<file path="src/rtl/regfile_access_ctrl_pkg.sv">
// Shared register-id constants and helpers for the register file access controller.
// Used by regfile_access_ctrl and regacc_wb_fifo (REGACC_FORWARD_EN selects bypass).
package regfile_access_ctrl_pkg;

    typedef logic [3:0] reg_id_t;

    localparam reg_id_t REG_CMP  = 4'h9;
    localparam reg_id_t REG_SP   = 4'hA;
    localparam reg_id_t REG_SF   = 4'hB;
    localparam reg_id_t REG_PC   = 4'hC;
    localparam reg_id_t REG_NONE = 4'hF;
    localparam reg_id_t REG_LAST = 4'hC;

    function automatic logic id_dropped(reg_id_t id);
        return id > REG_LAST;
    endfunction

endpackage

</file>
<file path="src/rtl/regacc_wb_fifo.sv">
// Writeback FIFO (id + data) exposing every entry in age order for the match scan.
// Entry data is exposed only when REGACC_FORWARD_EN is defined.
module regacc_wb_fifo
    import regfile_access_ctrl_pkg::*;
#(
    parameter int DEPTH = 4,
    parameter int DW    = 8
) (
    input  logic                      clock,
    input  logic                      reset,
    input  logic                      push,
    input  reg_id_t                   push_id,
    input  logic [DW-1:0]             push_data,
    input  logic                      pop,
    output reg_id_t                   head_id,
    output logic [DW-1:0]             head_data,
    output logic                      full,
    output logic                      empty,
    output logic [DEPTH-1:0][3:0]     age_id,
`ifdef REGACC_FORWARD_EN
    output logic [DEPTH-1:0][DW-1:0]  age_data,
`endif
    output logic [DEPTH-1:0]          age_valid
);

    localparam int AW = $clog2(DEPTH);

    logic [DEPTH-1:0][3:0]    mem_id;
    logic [DEPTH-1:0][DW-1:0] mem_data;
    logic [AW-1:0]            wr_ptr;
    logic [AW-1:0]            rd_ptr;
    logic [AW:0]              count;
    logic                     do_push;
    logic                     do_pop;

    assign full    = (count == (AW+1)'(DEPTH));
    assign empty   = (count == '0);
    assign do_push = push && !full;
    assign do_pop  = pop && !empty;

    always_ff @(posedge clock or posedge reset) begin
        if (reset) begin
            wr_ptr <= '0;
            rd_ptr <= '0;
            count  <= '0;
        end else begin
            if (do_push)
                wr_ptr <= wr_ptr + 1'b1;
            if (do_pop)
                rd_ptr <= rd_ptr + 1'b1;
            count <= count + (AW+1)'(do_push) - (AW+1)'(do_pop);
        end
    end

    // Storage needs no reset: validity is carried by count.
    always_ff @(posedge clock) begin
        if (do_push) begin
            mem_id[wr_ptr]   <= push_id;
            mem_data[wr_ptr] <= push_data;
        end
    end

    assign head_id   = mem_id[rd_ptr];
    assign head_data = mem_data[rd_ptr];

    // Index 0 is the head (oldest); higher indices are younger.
    always_comb begin
        for (int k = 0; k < DEPTH; k++) begin
            age_id[k]    = mem_id[rd_ptr + AW'(k)];
`ifdef REGACC_FORWARD_EN
            age_data[k]  = mem_data[rd_ptr + AW'(k)];
`endif
            age_valid[k] = ((AW+1)'(k) < count);
        end
    end

endmodule

</file>
<file path="src/rtl/regfile_access_ctrl.sv">
// Initiator side of the register file port: operand fetch plus buffered writeback.
// REGACC_FORWARD_EN: bypass youngest pending writeback; otherwise stall on id hazard.
module regfile_access_ctrl
    import regfile_access_ctrl_pkg::*;
#(
    parameter int WB_DEPTH = 4,
    parameter int DW       = 8
) (
    input  logic          clock,
    input  logic          reset,
    input  logic          op_valid,
    output logic          op_ready,
    input  logic [3:0]    op_rs1,
    input  logic [3:0]    op_rs2,
    output logic          resp_valid,
    output logic [DW-1:0] resp_a,
    output logic [DW-1:0] resp_b,
    input  logic          wb_valid,
    output logic          wb_ready,
    input  logic [3:0]    wb_id,
    input  logic [DW-1:0] wb_value,
    output logic          wb_err,
    output logic [3:0]    rf_read1_id,
    input  logic [DW-1:0] rf_read1_value,
    output logic [3:0]    rf_read2_id,
    input  logic [DW-1:0] rf_read2_value,
    output logic [3:0]    rf_write_id,
    output logic [DW-1:0] rf_write_value
);

    logic                        fifo_full;
    logic                        fifo_empty;
    reg_id_t                     head_id;
    logic [DW-1:0]               head_data;
    logic [WB_DEPTH-1:0][3:0]    age_id;
    logic [WB_DEPTH-1:0]         age_valid;
    logic                        wb_fire;
    logic                        wb_push;
    logic                        op_fire;
    logic [DW-1:0]               op_a;
    logic [DW-1:0]               op_b;
`ifdef REGACC_FORWARD_EN
    logic [WB_DEPTH-1:0][DW-1:0] age_data;
`endif

    assign wb_ready = !fifo_full;
    assign wb_fire  = wb_valid && wb_ready;
    assign wb_push  = wb_fire && !id_dropped(wb_id);
    assign op_fire  = op_valid && op_ready;

    regacc_wb_fifo #(
        .DEPTH (WB_DEPTH),
        .DW    (DW)
    ) u_fifo (
        .clock     (clock),
        .reset     (reset),
        .push      (wb_push),
        .push_id   (wb_id),
        .push_data (wb_value),
        .pop       (!fifo_empty),
        .head_id   (head_id),
        .head_data (head_data),
        .full      (fifo_full),
        .empty     (fifo_empty),
        .age_id    (age_id),
`ifdef REGACC_FORWARD_EN
        .age_data  (age_data),
`endif
        .age_valid (age_valid)
    );

    assign rf_read1_id    = op_rs1;
    assign rf_read2_id    = op_rs2;
    assign rf_write_id    = fifo_empty ? REG_NONE : head_id;
    assign rf_write_value = fifo_empty ? '0 : head_data;

`ifdef REGACC_FORWARD_EN
    assign op_ready = 1'b1;

    // Later (younger) matches overwrite earlier ones.
    always_comb begin
        op_a = rf_read1_value;
        op_b = rf_read2_value;
        for (int k = 0; k < WB_DEPTH; k++) begin
            if (age_valid[k] && age_id[k] == op_rs1)
                op_a = age_data[k];
            if (age_valid[k] && age_id[k] == op_rs2)
                op_b = age_data[k];
        end
    end
`else
    logic hazard;

    always_comb begin
        hazard = 1'b0;
        for (int k = 0; k < WB_DEPTH; k++) begin
            if (age_valid[k] && (age_id[k] == op_rs1 || age_id[k] == op_rs2))
                hazard = 1'b1;
        end
    end

    assign op_ready = !hazard;
    assign op_a     = rf_read1_value;
    assign op_b     = rf_read2_value;
`endif

    always_ff @(posedge clock or posedge reset) begin
        if (reset) begin
            resp_valid <= 1'b0;
            resp_a     <= '0;
            resp_b     <= '0;
            wb_err     <= 1'b0;
        end else begin
            resp_valid <= op_fire;
            if (op_fire) begin
                resp_a <= op_a;
                resp_b <= op_b;
            end
            if (wb_fire && id_dropped(wb_id))
                wb_err <= 1'b1;
        end
    end

endmodule

</file>
<file path="config.mk">
export PLATFORM = asap7
export DESIGN_NAME = regfile_access_ctrl
export DESIGN_NICKNAME = d
export VERILOG_FILES = /design/src/rtl/regfile_access_ctrl_pkg.sv /design/src/rtl/regacc_wb_fifo.sv /design/src/rtl/regfile_access_ctrl.sv
export SDC_FILE = /design/constraint.sdc
export NUM_CORES = 1
export LEC_CHECK = 0
export ABC_AREA = 1
export BUFFER_PORTS_ARGS = -buffer_cell BUFx4_ASAP7_75t_R
export CORE_MARGIN = 1.2
export CORE_UTILIZATION = 55
export CORNER = BC
export DETAILED_ROUTE_END_ITERATION = 6
export PLACE_DENSITY_LB_ADDON = 0.12
export SLEW_MARGIN = 15
export SYNTH_ARGS = -nofsm -noshare
export SYNTH_HDL_FRONTEND = slang
export SYNTH_HIERARCHICAL = 1
export SYNTH_MINIMUM_KEEP_SIZE = 0
export SYNTH_SLANG_ARGS = --single-unit
</file>
<file path="constraint.sdc">
# times in ps, capacitances in fF
create_clock -name clock -period 335 [get_ports clock]
set_clock_uncertainty 20 [all_clocks]
set_input_delay 33.5 -clock clock [delete_from_list [all_inputs] [get_ports clock]]
set_output_delay 33.5 -clock clock [all_outputs]
set_load 2 [all_outputs]
</file>
==> flow_metrics.py, run 1 <==
metrics = {
    "synth": {
        "ys_types": 29,
        "syn-cell-area_um2": 84.03,
        "synthCells": 651,
        "syn_area_per_cell_um2": 0.1291,
        "ys_ff_latch": 73,
        "yosysWarnings": 33,
        "seq_area_frac_synth_pct": 27.94,
    },
    "sta": {
        "setup_viol": 1,
        "post-route-period-util_pct": 103.3,
        "setup_tns_ps": -10.91,
        "layout_setup_ws_ps": -10.91,
        "rsz0062_at_grt": "yes",
        "fmax_mhz": 2891,
        "fin_hold_ws_ps": 2.081,
        "hold_viol": 0,
        "slew_violations": 0,
        "slew_headroom_pct": 60.49,
        "worst_slew_pin_slew_ps": 126.4,
        "min_period_ps": 345.9,
    },
    "cells_and_area": {
        "nets": 846,
        "antenna_cells": 0,
        "drive_gt1_share_pct": 39.51,
        "final_area_um2": 100.4,
        "fillCellCount": 821,
        "areaGrowthSynthToFinish_pct": 19.45,
    },
    "floorplanning": {
        "ios": 80,
        "core_area_um2": 149.6,
        "dieArea_um2": 217.9,
        "fp.dieW_um": 14.76,
        "rows": 45,
        "initial_core_util_pct": 56.17,
        "die_y_um": 14.76,
    },
    "cts": {
        "cts_root_buf": "BUFx4",
        "cts_sinks": 73,
        "htreeDepth": 3,
        "clk_pin_slew_ps": 19,
        "cts_buffers": 9,
        "clk_path_buf_depth": 2,
        "cts_tree": "built",
        "clock_latency_ps": 48,
    },
    "global_routing": {
        "grt_pass1_wl_um": 2589,
        "grt_use_total_pct": 9.201,
        "grt_pass1_vias": 5494,
        "grt_max_degree": 25,
        "overflow": 0,
    },
    "routing": {
        "drtIter0Drc": 137,
        "drc": 0,
        "vias": 5520,
        "totalWireLength_um": 1538,
        "wl_per_cell_um": 1.709,
        "via_per_inst": 6.133,
        "drtPass1Iterations": 3,
        "antenna_left": 0,
    },
    "placement": {
        "dp_hpwl_um": 1162,
        "placed_cell_area_um2": 92.76,
        "io_buffers": 79,
        "gp_congestion": 0.5404,
    },
    "run": {
        "max_cap_viol_count": 0,
    },
    "setup_path": {
        "cp.arrival_ps": 292,
        "worst-setup-path-type": "reg2out",
        "crit_start": "u_fifo/rd_ptr[0]$_DFFE_PP0P_",
        "crit_path_top_delay_cell": "DFFASRHQNx1",
        "reg2reg_from": "u_fifo/rd_ptr[0]$_DFFE_PP0P_",
        "cp.required_ps": 282,
        "path_max_fanout": 8,
        "crit_top_cell": "NAND2x1",
        "worst_setup_path_start_kind": "register",
        "cp-end-kind": "output port",
        "cp_cell_sequence": "BUFx3, XOR2x2, BUFx6f, NAND2x1, OA21x2, XNOR2x2, NAND2x1, NOR2x1, OAI21x1, NAND2x1, NOR2x2, BUFx6f",
        "cp_slowest_stage_delay_ps": 55,
    },
    "min_path": {
        "holdCritPathClass": "in2async",
    },
    "outcome": {
        "violations": "setup timing",
        "status": "finished, violations left",
    },
}
==> worst max-delay path: cells and delay by family (launching register included) <==
kind	cells	cell delay, ps
buf+inv	3	53
compound gates	2	33
simple gates	5	50
flops	1	55
xor+xnor	2	52
==> synth_stat cells (all sizes together) <==
cell type | count | area, µm²
INV | 106 | 4.709
NAND2 | 98 | 10.32
OAI21 | 96 | 11.20
AO21 | 50 | 4.374
BUF | 48 | 4.943
DFFHQN | 48 | 14.00
NAND3 | 42 | 8.048
NOR2 | 32 | 2.974
XNOR2 | 32 | 5.365
DFFASRHQN | 25 | 9.477
XOR2 | 24 | 3.849
AND2 | 21 | 1.837
OA21 | 17 | 1.735
AOI21 | 4 | 0.4666
OR2 | 4 | 0.3499
TIEHI | 2 | 0.08748
AND3 | 1 | 0.08748
FA | 1 | 0.2041
==> sequential cells by signal, indices dropped and copies added, names as in the netlist <==
register and cells:
u_fifo/mem_id 16, u_fifo/count 3, u_fifo/wr_ptr 2, u_fifo/mem_data 32, resp_a 8, u_fifo/rd_ptr 2, resp_b 8, wb_err 1
resp_valid 1
==> timing repair <==
item / CTS / global route
hold endpoints to repair: 90 / 1
setup buffers: 7 / 1
gates cloned: 2 / 0
endpoints found under the setup margin: 1 / 12
pin swaps: 6 / 9
hold buffers: 58 / 1
resized for setup: 12 / 4
==> routing by layer <==
metal	global-route usage [%]	vias up	wire length [µm]
M1	-	2258	-
M2	19.84	3002	576
M3	19.56	207	804
M4	2.591	53	103
M5	2.533	0	53
M6	0	0	0
M7	0	-	0
==> kinds of logic (layout without fill, tap and decap cells) <==
logic type	count (synthesis)	after routing	synth area share (%)
XOR/XNOR	56	56	10.97
flip-flops	73	73	27.94
AO/OA/AOI/OAI	167	167	21.15
other	2	25	0.1041
AND/OR/NAND/NOR	198	198	28.11
buffers and inverters	154	290	11.49
adder cells (fa/ha/maj)	1	1	0.2429
==> final timing paths <==
path	end	slack, ps	cells past startpoint
min reg2reg	u_fifo/mem_data[29]$_DFFE_PP_	23	3
max in group asynchronous	resp_b[5]$_DFFE_PP0P_	267	3
min in group clock	u_fifo/mem_id[7]$_DFFE_PP_	3	4
max	op_ready	-11	12
max reg2reg	resp_b[7]$_DFFE_PP0P_	9	15
min	u_fifo/count[1]$_DFF_PP0_	2	4
==> cells in the final DEF, fill, tap and decap left out, types with 4 or more instances in the layout <==
master       count
DFFHQNx1        48
NAND3x1         32
INVx1          100
OR2x2            4
OA21x2          17
NAND2x1         65
DFFASRHQNx1     25
AO21x1          48
BUFx6f           5
OAI21x1         96
TIEHIx1         25
NOR2x1          29
NAND2x2         33
AND2x2          21
XOR2x2          24
NAND3x2         10
XNOR2x2         16
BUFx3           23
BUFx2           59
XNOR2x1         16
INVx3            4
AOI21x1          4
BUFx4           88
==> per-stage QoR <==
stage	util (%)	std cells	worst slack, ps
after floorplan	-	674	19.00
after global placement	62.01	815	24.63
after detailed placement	62.01	815	21.09
after CTS	66.89	898	-11.69
after global routing	67.10	900	-21.97
final	67.10	900	-10.91
==> layout make-up <==
type / count / area, µm² / share of cell area [%]
clock inverters: 3 / 0.2479 / 0.2469
inverters: 106 / 4.782 / 4.765
well taps: 90 / 2.624 / 2.615
repair buffers: 168 / 15.43 / 15.37
tie cells: 25 / 1.094 / 1.089
clock buffers: 13 / 1.706 / 1.700
flip-flops and latches: 73 / 23.47 / 23.39
multi-input cells: 422 / 51.02 / 50.83
Power of run 1 is not shown: default switching activity piles up to over one toggle a cycle in this logic, so the estimate is an artifact.
==> run 2: changes to the inputs <==
--- a/config.mk
+++ b/config.mk
@@ -8,7 +8,7 @@
 export ABC_AREA = 1
 export BUFFER_PORTS_ARGS = -buffer_cell BUFx4_ASAP7_75t_R
 export CORE_MARGIN = 1.2
-export CORE_UTILIZATION = 55
+export CORE_UTILIZATION = 49
 export CORNER = BC
 export DETAILED_ROUTE_END_ITERATION = 6
 export PLACE_DENSITY_LB_ADDON = 0.12
==> run 2 against run 1 <==
Compared with the run above:
- the flow still finishes with violations (setup timing)
- cell count increased by 1.4%
- first-iteration DRC count down 31%
- wire length increased by 3.6%
- die area is 10% higher
- global-route usage shrank 0.81 points
- clock-buffer cell count decreased by 1
- non-clock buffer count is 8 higher
==> flow_metrics.py, run 2 (synthesized netlist as in run 1, its figures left out) <==
metrics = {
    "sta": {
        "post-route-period-util_pct": 102.0,
        "slew_headroom_pct": 61.11,
        "hold_viol": 0,
        "fmax_mhz": 2927,
        "fin_hold_ws_ps": 2.000,
        "layout_setup_ws_ps": -6.620,
        "min_period_ps": 341.6,
        "setup_viol": 1,
        "rsz0062_at_grt": "yes",
        "slew_violations": 0,
        "worst_slew_pin_slew_ps": 124.5,
    },
    "floorplanning": {
        "dieArea_um2": 240.1,
        "rows": 47,
        "fp.dieW_um": 15.49,
        "initial_core_util_pct": 50.88,
        "die_y_um": 15.49,
        "core_area_um2": 165.1,
        "ios": 80,
    },
    "cells_and_area": {
        "mostFrequentLayoutCells": "INVx1 (101), OAI21x1 (96), BUFx4 (87)",
        "final_common_cell": "INVx1",
        "regMostFlops": "u_fifo/mem_data",
        "nets": 855,
        "antenna_cells": 0,
        "areaGrowthSynthToFinish_pct": 20.84,
        "fin_util_pct": 61.48,
        "top_regs": "u_fifo/mem_data: 32 flops, u_fifo/mem_id: 16 flops",
        "largest_register_ffs": 32,
        "drive_gt1_share_pct": 40.42,
    },
    "setup_path": {
        "cp-end-kind": "output port",
        "worst_setup_path_start_kind": "register",
        "cp.arrival_ps": 288,
        "cp.required_ps": 282,
        "path_max_fanout": 8,
        "worst-setup-path-type": "reg2out",
    },
    "cts": {
        "clk_path_buf_depth": 2,
        "htreeDepth": 3,
        "cts_sinks": 73,
        "clk_pin_slew_ps": 18,
        "clock_latency_ps": 48,
        "cts_tree": "built",
        "cts_root_buf": "BUFx4",
        "cts_buffers": 9,
    },
    "routing": {
        "via_per_inst": 6.120,
        "vias": 5588,
        "highest_layer": "M5",
        "wl_m2_um": 593,
        "drtIter0Drc": 95,
        "drc": 0,
        "wl_m4_um": 90,
        "antenna_left": 0,
        "drtPass1Iterations": 3,
        "wl_per_cell_um": 1.746,
        "wl_m3_um": 858,
        "totalWireLength_um": 1594,
    },
    "placement": {
        "io_buffers": 79,
        "gp_congestion": 0.5169,
        "dp_hpwl_um": 1186,
    },
    "global_routing": {
        "grt_max_degree": 25,
        "grt_pass1_vias": 5612,
        "grt_pass1_wl_um": 2648,
        "grt_use_total_pct": 8.389,
        "overflow": 0,
    },
    "run": {
        "max_cap_viol_count": 0,
    },
    "outcome": {
        "status": "finished, violations left",
        "violations": "setup timing",
    },
    "min_path": {
        "holdCritPathClass": "in2reg",
    },
}
[run 2: path summary, 6_finish.rpt]
path                                                    start  slack [ps]                            end  cells after the start
worst min register to register  u_fifo/mem_data[28]$_DFFE_PP_          23  u_fifo/mem_data[28]$_DFFE_PP_                      3
worst max register to register   u_fifo/rd_ptr[0]$_DFFE_PP0P_           8          resp_a[4]$_DFFE_PP0P_                     17
min in group asynchronous                               reset           3      u_fifo/count[2]$_DFF_PP0_                      4
worst max-delay path             u_fifo/rd_ptr[0]$_DFFE_PP0P_          -7                       op_ready                     13
max in group asynchronous                               reset         266             wb_err$_DFFE_PP0P_                      3
worst min-delay path                                 wb_id[3]           2     u_fifo/mem_id[7]$_DFFE_PP_                      4
[run 2: critical path, stage by stage (launching register included)]
cell	delay, ps
DFFASRHQNx1	47
BUFx6f	20
BUFx12f	15
NAND2x1	8
OA21x2	18
AND2x2	14
AO21x2	19
XNOR2x2	28
NAND2x1	9
NOR2x1	11
OAI21x1	11
NAND2x1	12
NOR2x2	11
BUFx6f	13
[run 2: cell type report]
| cell class | count | area [µm²] |
|---|---|---|
| tap | 94 | 2.741 |
| multi-input combinational | 422 | 50.93 |
| sequential | 73 | 23.47 |
| tie | 25 | 1.094 |
| fill | 882 | 63.61 |
| clock inverter | 4 | 0.3208 |
| timing repair inverter | 1 | 0.05832 |
| inverter | 106 | 4.768 |
| timing repair buffer | 176 | 16.87 |
| clock buffer | 12 | 1.283 |
[run 2: layer usage]
| layer | track usage (%) | vias up |
|---|---|---|
| M7 | 0 | - |
| M6 | 0 | 0 |
| M5 | 2.624 | 0 |
| M4 | 2.037 | 54 |
| M3 | 18.12 | 190 |
| M2 | 17.71 | 3066 |
| M1 | - | 2278 |
[run 2: what timing repair did]
item,CTS,global route
resized for setup,19,15
endpoints found under the setup margin,9,7
hold endpoints to repair,90,0
setup buffers,9,8
pin swaps,7,4
gates cloned,2,3
hold buffers,59,0
[run 2: per-stage QoR]
stage          worst slack (ps)  setup TNS, ps  instances  area (µm²)
3_3_place_gp              24.93              0        816       92.61
3_5_place_dp              21.81              0        816       92.61
6_report                 -6.620         -6.620        913       101.5
2_1_floorplan             19.00              0        674       85.03
4_1_cts                  -12.84         -12.84        902       100.0
5_1_grt                  -16.37         -16.37        913       101.5
Power of run 2 is left out for the same reason.
==> run 3: changes to the inputs <==
==> constraint.sdc (replaced) <==
# times in ps, capacitances in fF
create_clock -name clock -period 335 [get_ports clock]
set_clock_uncertainty 20 [all_clocks]
set_input_delay 0 -clock clock [delete_from_list [all_inputs] [get_ports clock]]
set_output_delay 0 -clock clock [all_outputs]
set_load 2 [all_outputs]
==> run 3 against run 2 <==
Compared with the run above:
- the run now ends clean
- worst hold slack better by 0.69 ps
- sequential share of layout area is 1.5 points lower
- die area stayed put
- wire length is 9.1% higher
- setup slack better by 7.0 ps
- via count is 8.6% higher
- global-route usage is 0.79 points higher
- core utilization is 4.4 points higher
- sequential cell count stayed put
- largest cell class unchanged
==> flow_metrics.py, run 3 (synthesized netlist as in run 1, its figures left out) <==
metrics = {
    "min_path": {
        "holdCritPathClass": "in2reg",
    },
    "floorplanning": {
        "fp.dieW_um": 15.49,
        "ios": 80,
        "initial_core_util_pct": 50.88,
        "rows": 47,
        "dieArea_um2": 240.1,
        "die_y_um": 15.49,
        "core_area_um2": 165.1,
    },
    "routing": {
        "vias": 6068,
        "drtPass1Iterations": 2,
        "wl_m2_um": 639,
        "wl_m4_um": 99,
        "via_per_inst": 5.972,
        "antenna_left": 0,
        "totalWireLength_um": 1739,
        "wl_m3_um": 941,
        "drc": 0,
        "drtIter0Drc": 67,
        "wl_per_cell_um": 1.712,
    },
    "setup_path": {
        "crit_start": "u_fifo/rd_ptr[0]$_DFFE_PP0P_",
        "crit_path_top_delay_cell": "DFFASRHQNx1",
        "reg2reg_from": "u_fifo/rd_ptr[0]$_DFFE_PP0P_",
        "reg2regPathDepth": 15,
        "cp_cell_sequence": "BUFx3, XOR2x2, BUFx6f, NAND2x2, OA21x2, XNOR2x2, NAND2x1, NOR2x1, OAI21x1, NAND2x1, NOR2x2, BUFx12f, BUFx4f, NAND3x2, NAND2x2",
        "worst_setup_path_start_kind": "register",
        "worst-setup-path-type": "reg2reg",
        "cp_slowest_stage_delay_ps": 56,
        "path_max_fanout": 8,
        "cp-end-kind": "register",
        "r2r-end": "resp_b[4]$_DFFE_PP0P_",
        "crit_end": "resp_b[4]$_DFFE_PP0P_",
        "r2r_slack_ps": 0.4,
        "cp.required_ps": 350,
        "cp.arrival_ps": 349,
    },
    "global_routing": {
        "grt_max_degree": 25,
        "grt_pass1_wl_um": 2876,
        "overflow": 0,
        "grt_pass1_vias": 6099,
        "grt_use_total_pct": 9.181,
    },
    "cells_and_area": {
        "antenna_cells": 0,
        "nets": 958,
        "regMostFlops": "u_fifo/mem_data",
        "drive_gt1_share_pct": 46.75,
        "top_regs": "u_fifo/mem_data: 32 flops, u_fifo/mem_id: 16 flops",
        "largest_register_ffs": 32,
        "mostFrequentLayoutCells": "BUFx2 (169), INVx1 (104), OAI21x1 (96)",
        "areaGrowthSynthToFinish_pct": 29.52,
        "fillCellCount": 846,
        "final_common_cell": "BUFx2",
    },
    "sta": {
        "fin_hold_ws_ps": 2.685,
        "fmax_mhz": 2989,
        "hold_viol": 0,
        "slew_violations": 0,
        "rsz0062_at_grt": "yes",
        "post-route-period-util_pct": 99.88,
        "min_period_ps": 334.6,
        "setup_tns_ps": 0,
        "worst_slew_pin_slew_ps": 151.2,
        "setup_viol": 0,
        "layout_setup_ws_ps": 0.4077,
        "slew_headroom_pct": 52.77,
    },
    "placement": {
        "dp_worst_setup_slack_ps": 16.09,
        "dp_hpwl_um": 1182,
        "gp_congestion": 0.5224,
        "io_buffers": 79,
    },
    "cts": {
        "clk_path_buf_depth": 2,
        "cts_buffers": 9,
        "clk_pin_slew_ps": 17,
        "cts_sinks": 73,
        "cts_root_buf": "BUFx4",
        "cts_tree": "built",
        "htreeDepth": 3,
        "clock_latency_ps": 47,
    },
    "outcome": {
        "status": "completed",
    },
    "run": {
        "max_cap_viol_count": 0,
    },
}
## run 3: how the worst min path moves through the flow
stage	start	endpoint	depth (start not counted)
2_1_floorplan	reset	u_fifo/count[0]$_DFF_PP0_	1
3_3_place_gp	reset	u_fifo/count[1]$_DFF_PP0_	2
3_5_place_dp	reset	u_fifo/count[1]$_DFF_PP0_	2
4_1_cts	rf_read2_value[3]	resp_b[3]$_DFFE_PP0P_	7
5_1_grt	rf_read2_value[3]	resp_b[3]$_DFFE_PP0P_	7
6_report	rf_read2_value[1]	resp_b[1]$_DFFE_PP0P_	7
## run 3: metal layers
| layer | global-route usage (%) | vias to the layer above | share of wire, % |
|---|---|---|---|
| M7 | 0 | - | 0 |
| M6 | 0 | 0 | 0 |
| M5 | 2.641 | 0 | 3.3 |
| M4 | 2.102 | 53 | 5.7 |
| M3 | 20.69 | 240 | 54 |
| M2 | 18.70 | 3289 | 37 |
| M1 | - | 2486 | - |
## run 3: cell type report
type | count | area [µm²] | area share (%)
inverter | 106 | 4.739 | 4.354
clock inverter | 3 | 0.2041 | 0.1876
multi-input combinational | 422 | 51.15 | 47.00
timing repair buffer | 279 | 24.00 | 22.05
sequential | 73 | 23.47 | 21.57
timing repair inverter | 1 | 0.05832 | 0.05359
tie | 25 | 1.094 | 1.005
clock buffer | 13 | 1.371 | 1.259
tap | 94 | 2.741 | 2.519
## run 3: stage by stage
step / area, µm² / std cells / utilization [%]
after detailed placement: 92.85 / 818 / 56.22
after global placement: 92.85 / 818 / 56.22
after global routing: 108.8 / 1016 / 65.90
after CTS: 107.8 / 1011 / 65.28
after floorplan: 85.03 / 674 / -
final: 108.8 / 1016 / 65.90
## run 3: worst max-delay path: cells and delay by family (launching register included)
family | cells | cell delay, ps
buf+inv | 4 | 80
simple gates | 7 | 75
flops | 1 | 56
xor+xnor | 2 | 52
compound gates | 2 | 32
## run 3: repair_timing
item	CTS	global route
hold buffers	169	1
setup buffers	6	7
endpoints found under the hold margin	91	4
resized for setup	11	11
gates cloned	2	1
endpoints found under the setup margin	1	21
pin swaps	1	12
Power of run 3 is left out for the same reason.
